--- config.mk ---
export PLATFORM = ihp-sg13g2
export DESIGN_NAME = vga_scanout
export DESIGN_NICKNAME = d
export VERILOG_FILES = /design/src/rtl/vga_scanout.sv
export SDC_FILE = /design/constraint.sdc
export NUM_CORES = 1
export LEC_CHECK = 0
export ABC_AREA = 1
export BUFFER_PORTS_ARGS = -buffer_cell sg13g2_buf_4
export CAP_MARGIN = 30
export CORE_MARGIN = 24
export CORE_UTILIZATION = 45
export DETAILED_ROUTE_END_ITERATION = 8
export PLACE_DENSITY = 0.66
export SLEW_MARGIN = 20
export SYNTH_ARGS = -nofsm -noshare
export SYNTH_HDL_FRONTEND = slang
export SYNTH_SLANG_ARGS = --single-unit
--- constraint.sdc ---
create_clock -name clk -period 2.13 [get_ports clk]
set_clock_uncertainty 0.1 [all_clocks]
set_input_delay 0.3195 -clock clk [delete_from_list [all_inputs] [get_ports clk]]
set_output_delay 0.3195 -clock clk [all_outputs]
set_load 0.01 [all_outputs]
--- src/rtl/vga_scanout.sv ---
`default_nettype none
// +--------------------------------------------------------------------------+
// | vga_scanout : VGA timing generator and 1-bpp front-buffer pixel reader     |
// | Revision    : 1.0                                                        |
// +--------------------------------------------------------------------------+
module vga_scanout #(
  parameter int          H_ACTIVE   = 640,
  parameter int          H_FP       = 16,
  parameter int          H_SYNC     = 96,
  parameter int          H_BP       = 48,
  parameter int          V_ACTIVE   = 480,
  parameter int          V_FP       = 10,
  parameter int          V_SYNC     = 2,
  parameter int          V_BP       = 33,
  parameter int          ADDR_WIDTH = $clog2(H_ACTIVE*V_ACTIVE),
  parameter int          RD_LATENCY = 1,
  parameter logic [11:0] FG_COLOR   = 12'hFFF,
  parameter logic [11:0] BG_COLOR   = 12'h000
) (
  input  logic                  clk,
  input  logic                  resetn,
  input  logic                  buffer_sel,
  output logic                  rd_en,
  output logic [ADDR_WIDTH-1:0] rd_addr,
  output logic                  rd_buf,
  input  logic                  rd_data,
  output logic                  hsync,
  output logic                  vsync,
  output logic [3:0]            vga_r,
  output logic [3:0]            vga_g,
  output logic [3:0]            vga_b,
  output logic                  frame_pulse
);

  localparam int H_T = H_ACTIVE + H_FP + H_SYNC + H_BP;
  localparam int V_T = V_ACTIVE + V_FP + V_SYNC + V_BP;
  localparam int HW  = $clog2(H_T);
  localparam int VW  = $clog2(V_T);

  localparam logic [HW-1:0] C_H_LAST     = HW'(H_T - 1);
  localparam logic [HW-1:0] C_H_ACT      = HW'(H_ACTIVE);
  localparam logic [HW-1:0] C_HS_FIRST   = HW'(H_ACTIVE + H_FP);
  localparam logic [HW-1:0] C_HS_LAST    = HW'(H_ACTIVE + H_FP + H_SYNC - 1);
  localparam logic [VW-1:0] C_V_LAST     = VW'(V_T - 1);
  localparam logic [VW-1:0] C_V_ACT      = VW'(V_ACTIVE);
  localparam logic [VW-1:0] C_VS_FIRST   = VW'(V_ACTIVE + V_FP);
  localparam logic [VW-1:0] C_VS_LAST    = VW'(V_ACTIVE + V_FP + V_SYNC - 1);
  localparam logic [2:0]    C_PIPE_RST   = 3'b011;  // {de, hs_n, vs_n} idle

  logic [HW-1:0] r_h_cnt;
  logic [VW-1:0] r_v_cnt;
  logic          w_active;
  logic          w_hs_n;
  logic          w_vs_n;
  logic          w_frame_start;
  logic          w_vblank_start;
  logic          r_hs1;
  logic          r_vs1;
  logic [1:0]    r_bsel_sync;
  logic          r_bsel_latch;
  logic [2:0]    r_pipe [RD_LATENCY];
  logic [2:0]    w_pipe_out;
  logic [11:0]   r_rgb;

  // Stage 0: raster counters
  always_ff @(posedge clk) begin
    if (!resetn) begin
      r_h_cnt <= '0;
      r_v_cnt <= '0;
    end else if (r_h_cnt == C_H_LAST) begin
      r_h_cnt <= '0;
      r_v_cnt <= (r_v_cnt == C_V_LAST) ? '0 : r_v_cnt + VW'(1);
    end else begin
      r_h_cnt <= r_h_cnt + HW'(1);
    end
  end

  assign w_active       = (r_h_cnt < C_H_ACT) && (r_v_cnt < C_V_ACT);
  assign w_hs_n         = !((r_h_cnt >= C_HS_FIRST) && (r_h_cnt <= C_HS_LAST));
  assign w_vs_n         = !((r_v_cnt >= C_VS_FIRST) && (r_v_cnt <= C_VS_LAST));
  assign w_frame_start  = (r_h_cnt == '0) && (r_v_cnt == '0);
  assign w_vblank_start = (r_h_cnt == '0) && (r_v_cnt == C_V_ACT);

  // Stage 1: read request, linear address, buffer select, frame pulse
  always_ff @(posedge clk) begin
    if (!resetn) begin
      rd_en        <= 1'b0;
      rd_addr      <= '0;
      r_hs1        <= 1'b1;
      r_vs1        <= 1'b1;
      frame_pulse  <= 1'b0;
      r_bsel_sync  <= 2'b00;
      r_bsel_latch <= 1'b0;
    end else begin
      rd_en       <= w_active;
      r_hs1       <= w_hs_n;
      r_vs1       <= w_vs_n;
      frame_pulse <= w_vblank_start;
      r_bsel_sync <= {r_bsel_sync[0], buffer_sel};
      if (w_frame_start) begin
        rd_addr      <= '0;
        r_bsel_latch <= r_bsel_sync[1];
      end else if (rd_en) begin
        rd_addr <= rd_addr + ADDR_WIDTH'(1);
      end
    end
  end

  // Front buffer is the one the manager is not drawing into
  assign rd_buf = ~r_bsel_latch;

  // Timing shift pipe matching the framebuffer read latency
  always_ff @(posedge clk) begin
    if (!resetn) begin
      for (int i = 0; i < RD_LATENCY; i++) r_pipe[i] <= C_PIPE_RST;
    end else begin
      r_pipe[0] <= {rd_en, r_hs1, r_vs1};
      for (int i = 1; i < RD_LATENCY; i++) r_pipe[i] <= r_pipe[i-1];
    end
  end

  assign w_pipe_out = r_pipe[RD_LATENCY-1];

  // Output registers
  always_ff @(posedge clk) begin
    if (!resetn) begin
      hsync <= 1'b1;
      vsync <= 1'b1;
      r_rgb <= 12'h000;
    end else begin
      hsync <= w_pipe_out[1];
      vsync <= w_pipe_out[0];
      r_rgb <= w_pipe_out[2] ? (rd_data ? FG_COLOR : BG_COLOR) : 12'h000;
    end
  end

  assign {vga_r, vga_g, vga_b} = r_rgb;

endmodule
`default_nettype wire

Word level (Yosys, flattened, before mapping)
Memory sizes are Yosys's and may differ from the RTL's.
Cells that the tools add are included.
- bitwise logic cells: 2
- add/sub/neg operators: 3
- magnitude comparators: 6
- multiplexer cells: 6
- reductions and logical operators: 13
- shifts and indexed selects: 0
- div/mod/pow operators: 0
- equality and inequality tests: 3
- $mul: 0
- operators with widths (cell ; count):
    adder 10 x 1 -> 10 bit (second input constant) ; 2
    equality test 10 bit (second input constant) ; 2
    zero test 10 bit ; 2
    adder 19 x 1 -> 19 bit (second input constant) ; 1
    2-to-1 mux 12 bit ; 1
    equality test 10 x 9 -> 1 bit (second input constant) ; 1
    >= comparator 10 bit (second input constant) ; 1
    >= comparator 10 x 9 -> 1 bit (second input constant) ; 1
    <= comparator 10 bit (second input constant) ; 1
    <= comparator 10 x 9 -> 1 bit (second input constant) ; 1
    less-than comparator 10 bit (second input constant) ; 1
    less-than comparator 10 x 9 -> 1 bit (second input constant) ; 1
    2-to-1 mux 10 bit ; 1
    logical AND 1 bit ; 5
    OR reduction 2 bit ; 2
    2-to-1 mux 1 bit ; 3
    2-to-1 mux 3 bit ; 1
    OR reduction 3 bit ; 1
    zero test 1 bit ; 2
    inverter 1 bit ; 2
    AND reduction 2 bit ; 1
- bits in latches: 0
- register bits: 60
- output and inout bits: 36
- memories: 1
- RAM bits: 3
- memory bits (read-only): 0
- memory list (memory ; depth ; bits a word ; rd ports ; clocked after memory_dff ; write ports ; RTL line ; text):
    r_pipe ; 1 ; 3 ; 1 ; 0 ; 1 ; 61 ; logic [2:0] r_pipe [RD_LATENCY];

Longest topological paths before layout
Gate-level depths: netlist of run 1.
- depth after elaboration: 3
- mapped depth: 14
- depth with buffers taken out: 14

Worst setup path before layout of run 1
No wires, ideal clock.
- path kind: register -> register
- start point: reg rd_en
- end point: reg rd_addr[18]
- slack: 0.431 ns
- data arrival time: 1.480 ns
- setup time: 0.119 ns
- required time: 1.911 ns
- buffers on the path: 0
- stages on the path, launching flop included: 12
- period minus slack after synthesis: 1.699 ns
- path through: dfrbpq_1 nand2_2 nor3_2 nand4_1 nor3_2 nand3_1 nor3_2 nand3_1 nor3_2 nand2_2 nand2b_2 nor2b_2
- RTL lines (element ; RTL line ; text):
    start: declaration ; 23 ; output logic rd_en,
    start signal: assignment ; 95 ; rd_en <= w_active;
    end signal: assignment ; 104 ; rd_addr <= rd_addr + ADDR_WIDTH'(1);
    end: declaration ; 24 ; output logic [ADDR_WIDTH-1:0] rd_addr,

==> out/qor.txt, run 1 <==
Half-perimeter wire length after placement - 5470 um
Number of flip-flops and latches in the synthesized netlist - 52
Number of clock sinks - 52
Fraction of final layout cells sized beyond drive strength 1 - 18.1%
Number of top-level pins - 40
Vertical extent of the die - 145 um
Max-fanout violation count - 0
Number of filler cells placed in the layout - 524
Capturing element type of the critical path - flip-flop
Count of distinct cell types in the synthesized netlist - 24
Worst Setup Slack post-DPL - 0.212 ns
Synthesized netlist cell count - 263
Multi-input combinational cell area - 1360 um2
Share of total power consumed by net switching - 14.5%
Total of max-cap violations - 0
Routed length on Metal3 - 3030 um
Clk pwr share - 21.3%
Measured slew at the worst slew-check pin - 0.280 ns
Core Box Area - 9160 um2
Largest stage delay, worst path - 0.23 ns
Synth warnings - 1
Combinational share of power - 3.4%
Initial antenna violation count - 0
Signal arrival time at the worst endpoint - 1.93 ns
Synthesized area - 4260 um2
Portion of synthesized cell area occupied by the leading cell type - 59.8%
Number of nets in the layout - 361
Avg Vias per Cell - 5.02
Horizontal die dimension - 145 um
Slowest-stage cell, CP - dfrbpq_1
Maximum number of pins on one net before global-route repair - 9
DR pass1 iterations - 4
Required time reported for the critical path endpoint - 2.15 ns
Number of port buffers - 39
Count of final hold-check violations - 0
RSZ-0062 raised after global routing - false
Drt total wl - 6900 um
Final slew viol count - 0
IR drop worst, VDD - 2.18 mV
Iteration-0 DRC Markers - 142
Worst setup SP type - flip-flop
H-tree lvl count - 3
CTS Root Cell - buf_4
Row count - 25
Resized Gates After CTS - 0
Effective utilization at floorplan - 46.5%
Relative slew slack - 88.8%
Library cell appearing most often on the critical path - nor3_2
Portion of the post-synthesis area used by sequential elements - 59.8%
Ratio of final minimum period to clock period - 90.0%
Critical path peak fanout - 4
Detailed-routed wire length on Metal4 - 117 um
Final core utilization - 57.9%
FF/Latch Area - 2550 um2
Total Die Area - 21,100 um2
Number of buffers and inverters on the critical path - 1
Setup total negative slack - 0 ns
Type of the worst setup path - flip-flop to flip-flop
Layout area overhead - 24.5%
CTS tree - built
Count of inserted antenna diode cells - 0
GRT Overall Usage - 4.65%
Sequential cell fraction of total power - 75.3%
Synth Area per Inst - 16.2 um2
CP delay by family, top - simple AND/OR/NAND/NOR gates
Number of design rule violations left after detail routing - 0
Later-pin clock latency in the skew report - 0.23 ns
Clock period minus worst slack - 1.92 ns
Static power due to leakage - 0.260 uW
Least setup slack across all paths after layout - 0.213 ns
Outcome - finished, final reports clean
# hold bufs at CTS - 0
First-pass GRT wire length - 11,100 um
Ranking of synthesized cells by area - dfrbpq_1 (60%), nor2_1 (7.7%), nor3_1 (7.7%)
Total setup violations reported at the end of the flow - 0
Buffers from clock root to sink, at most - 2
Number of clock buffers inserted by TritonCTS - 9
Number of global-route vias before repair - 1,811
Cell internal pwr - 1500 uW
Inserted tap cell count - 0
Count of antenna-violating nets left after detailed routing - 0
Max Clock Freq - 522 MHz
Final weighted congestion of routability-driven global placement - 0.541
Pwr dens - 330 nW/um2
Clock-pin slew of the registers on the worst-case setup and hold paths - 0.05 ns
Metal2 wire length - 3750 um
Library cell occupying the most area in the post-synthesis netlist - dfrbpq_1
Average wire length per cell after detail routing - 19.2 um
Hold Path Class - input pin to flip-flop
Overall via count from detail_route - 1,801
Post-CTS setup buffers - 0
Gr ovfl total - 0
Net Sw Power - 254 uW
Cells along the critical path - nand2_2, nor3_2, nand4_1, nor3_2, nand3_1, nor3_2, nand3_1, buf_4, nor3_2, nand2_2, nand2b_2, nor2b_2
logic make-up after synthesis:
logic type             synth area share, %
AND/OR/NAND/NOR                       29.7
buffers and inverters                 8.01
flip-flops                            59.8
AO/OA/AOI/OAI                         2.00
XOR/XNOR                             0.341
other                                0.170
registers in the layout, summed over array words and instances (netlist names):
name,flops
rd_addr,19
r_h_cnt,10
r_v_cnt,10
r_pipe,3
r_bsel_sync,2
frame_pulse,1
hsync,1
r_bsel_latch,1
r_hs1,1
r_rgb,1
r_vs1,1
rd_en,1
vsync,1
final cells by class:
cell class,instances,share of cell area [%]
tie cells,52,7.11
repair buffers,46,11.8
clock inverters,4,0.410
multi-input cells,152,25.7
clock buffers,9,2.46
inverters,44,4.51
flip-flops and latches,52,48.0
power groups by stage:
stage          registers (uW)  clock network (uW)  logic, uW
2_1_floorplan            1330                   0       35.1
3_3_place_gp             1340                   0       59.4
6_report                 1320                 372       60.2
5_1_grt                  1320                 421       68.5
3_5_place_dp             1340                   0       59.8
4_1_cts                  1320                 389       60.0
worst min-delay path, cell delays in order:
cell	delay, ns
buf_4	0.06
nand2_1	0.03
inv_1	0.02
layout by cell type, fill, tap and decap left out, drive strengths merged, types with 6 or more instances in the layout:
cell type and count:
buf 55, dfrbpq 52, tiehi 52, nor2 49
inv 48, nor3 40, nand2 22, nor4 7
nand4 6
final timing paths:
check,slack (ns),to,startpoint,depth (start not counted)
worst max-delay path,0.21,rd_addr[18],rd_en,12
worst min-delay path,0.13,r_bsel_sync[0],buffer_sel,3
worst max register to register,0.21,rd_addr[18],rd_en,12
worst min register to register,0.16,r_bsel_sync[1],r_bsel_sync[0],2
through the flow:
step	area, um2	instances	hold slack (ns)	total power [uW]
global placement	5140	345	0.143	1390
global route	5310	359	0.117	1810
detailed placement	5140	345	0.148	1400
CTS	5290	358	0.126	1760
finish	5310	359	0.133	1750
floorplan	4630	314	0.141	1370
Yosys cell counts:
cell      instances
a21o_1            1
a21oi_1           5
and2_1            1
and3_1            1
buf_1            14
dfrbpq_1         52
inv_1            44
nand2_1          18
nand2_2           4
nand2b_1          4
nand2b_2          1
nand3_1           5
nand3b_1          1
nand4_1           6
nor2_1           45
nor2_2            4
nor2b_1           2
nor2b_2           3
nor3_1           36
nor3_2            4
nor4_1            7
o21ai_1           3
tiehi             1
xor2_1            1
per-layer routing:
layer | part of all wire [%] | GRT usage [%]
Metal2 | 54 | 12.0
Metal3 | 44 | 7.12
Metal4 | 1.7 | 0
Metal5 | 0 | 0
No activity file was read; power rests on OpenSTA's default activity.
==> run 2, diff against run 1 <==
--- a/config.mk
+++ b/config.mk
@@ -11,7 +11,7 @@
 export CORE_MARGIN = 24
 export CORE_UTILIZATION = 45
 export DETAILED_ROUTE_END_ITERATION = 8
-export PLACE_DENSITY = 0.66
+export PLACE_DENSITY = 0.74
 export SLEW_MARGIN = 20
 export SYNTH_ARGS = -nofsm -noshare
 export SYNTH_HDL_FRONTEND = slang
==> run 2 against run 1 <==
Cell area is the same. Total power fell by 0.21%. Count of clock-buffer cells in the layout stayed put. Sequential power barely moved. Utilization unchanged. Sequential share of layout area did not move. Non-clock buffer count up 1. Maximum frequency fell by 0.96%. Hold slack got worse by 0.0021 ns. Critical path type unchanged. Critical endpoint unchanged.
==> out/qor.txt, run 2 (same netlist as run 1, synthesis figures left out) <==
Half-perimeter wire length after placement - 5420 um
Max-fanout violation count - 0
Inserted tap cell count - 0
Number of port buffers - 39
CTS Root Cell - buf_4
Capturing element type of the critical path - flip-flop
Critical path peak fanout - 4
Clock period minus worst slack - 1.94 ns
Count of antenna-violating nets left after detailed routing - 0
Metal2 wire length - 3770 um
Power, Total - 1750 uW
Detailed-routed wire length on Metal4 - 122 um
Initial antenna violation count - 0
Buffers from clock root to sink, at most - 2
Gr ovfl total - 0
Register containing the most flip-flops in the final layout - rd_addr
Highest signal layer in the routed design - Metal4
Count of cells along the worst register-to-register path - 11
Iteration-0 DRC Markers - 120
Horizontal die dimension - 145 um
Ratio of final minimum period to clock period - 90.9%
H-tree lvl count - 3
Total Die Area - 21,100 um2
Relative slew slack - 89.0%
Number of top-level pins - 40
Number of design rule violations left after detail routing - 0
DR pass1 iterations - 4
Count of final hold-check violations - 0
Number of clock sinks - 52
Cell count of the worst hold path - 3
Max Clock Freq - 517 MHz
Total setup violations reported at the end of the flow - 0
Drt total wl - 6770 um
Regs by FF count - rd_addr x19, r_h_cnt x10, r_v_cnt x10
Required time reported for the critical path endpoint - 2.14 ns
Avg Vias per Cell - 5.00
Row count - 25
Count of inserted antenna diode cells - 0
IR drop worst, VDD - 2.33 mV
Routed length on Metal3 - 2880 um
Core Box Area - 9160 um2
Clock-pin slew of the registers on the worst-case setup and hold paths - 0.05 ns
GRT Overall Usage - 4.69%
Effective utilization at floorplan - 46.5%
Maximum number of pins on one net before global-route repair - 9
Hold Path Class - input pin to flip-flop
Final instance count without filler cells - 360
Vertical extent of the die - 145 um
Layout area overhead - 24.5%
Number of clock buffers inserted by TritonCTS - 9
Measured slew at the worst slew-check pin - 0.275 ns
Number of global-route vias before repair - 1,841
Type of the worst setup path - flip-flop to flip-flop
Static power due to leakage - 0.264 uW
First-pass GRT wire length - 11,300 um
Number of nets in the layout - 362
Fraction of final layout cells sized beyond drive strength 1 - 17.8%
Total of max-cap violations - 0
Later-pin clock latency in the skew report - 0.23 ns
Final core utilization - 57.9%
Pwr dens - 329 nW/um2
Commonest cells after routing, fill and taps aside - dfrbpq_1 (52), tiehi (52), inv_1 (48), buf_4 (48), nor2_1 (45)
Final-layout worst hold slack - 0.131 ns
Max FFs per register - 19
Signal arrival time at the worst endpoint - 1.95 ns
Average wire length per cell after detail routing - 18.8 um
Reg-to-reg slack, setup - 0.19 ns
Worst setup SP type - flip-flop
CTS tree - built
Final weighted congestion of routability-driven global placement - 0.549
Final slew viol count - 0
Overall via count from detail_route - 1,800
Placed Instances - 346
Outcome - finished, final reports clean
## run 2: changes by cell type in the layout (fill, tap and decap cells not counted)
cell   previous run  this run
buf_4            49        48
buf_1             6         8
## run 2: stage by stage
step	TNS [ns]	cell area [um2]	worst slack (ns)
detailed placement	0	5150	0.239
global placement	0	5150	0.325
global route	-0.0368	5310	-0.0368
floorplan	0	4630	0.431
CTS	0	5300	0.214
finish	0	5310	0.194
## run 2: worst paths after layout
path / endpoint / startpoint
worst max register to register: rd_addr[18] / rd_en
worst max-delay path: rd_addr[18] / rd_en
worst min register to register: r_bsel_sync[1] / r_bsel_sync[0]
worst min-delay path: r_bsel_sync[0] / buffer_sel
## run 2: what timing repair did
action                     CTS  global route
setup buffers                0             1
hold buffers                 0             0
gates resized for setup      0             0
setup endpoints to repair    0             1
## run 2: where the power goes
| part | internal (uW) | switching [uW] |
|---|---|---|
| Sequential | 1310 | 5.31 |
| Combinational | 22.2 | 38.9 |
| Clock | 161 | 206 |
## run 2: critical path, stage by stage (launching register included)
cell	delay [ns]
dfrbpq_1	0.22
nand2_2	0.08
nor3_2	0.13
nand4_1	0.19
nor3_2	0.16
nand3_1	0.17
nor3_2	0.16
nand3_1	0.19
nor3_2	0.20
nand2_2	0.09
nand2b_2	0.04
nor2b_2	0.09
## run 2: layer usage
metal   up-vias  track usage [%]
Metal1     1007                -
Metal5        -                0
Metal3       22             7.13
Metal4        0                0
Metal2      771             12.2
## run 2: area by class of cell
| class | instances | area (um2) |
|---|---|---|
| multi-input combinational | 152 | 1360 |
| tie | 52 | 377 |
| inverter | 44 | 240 |
| fill | 513 | 3860 |
| timing repair buffer | 47 | 624 |
| sequential | 52 | 2550 |
| clock inverter | 4 | 21.8 |
| clock buffer | 9 | 131 |
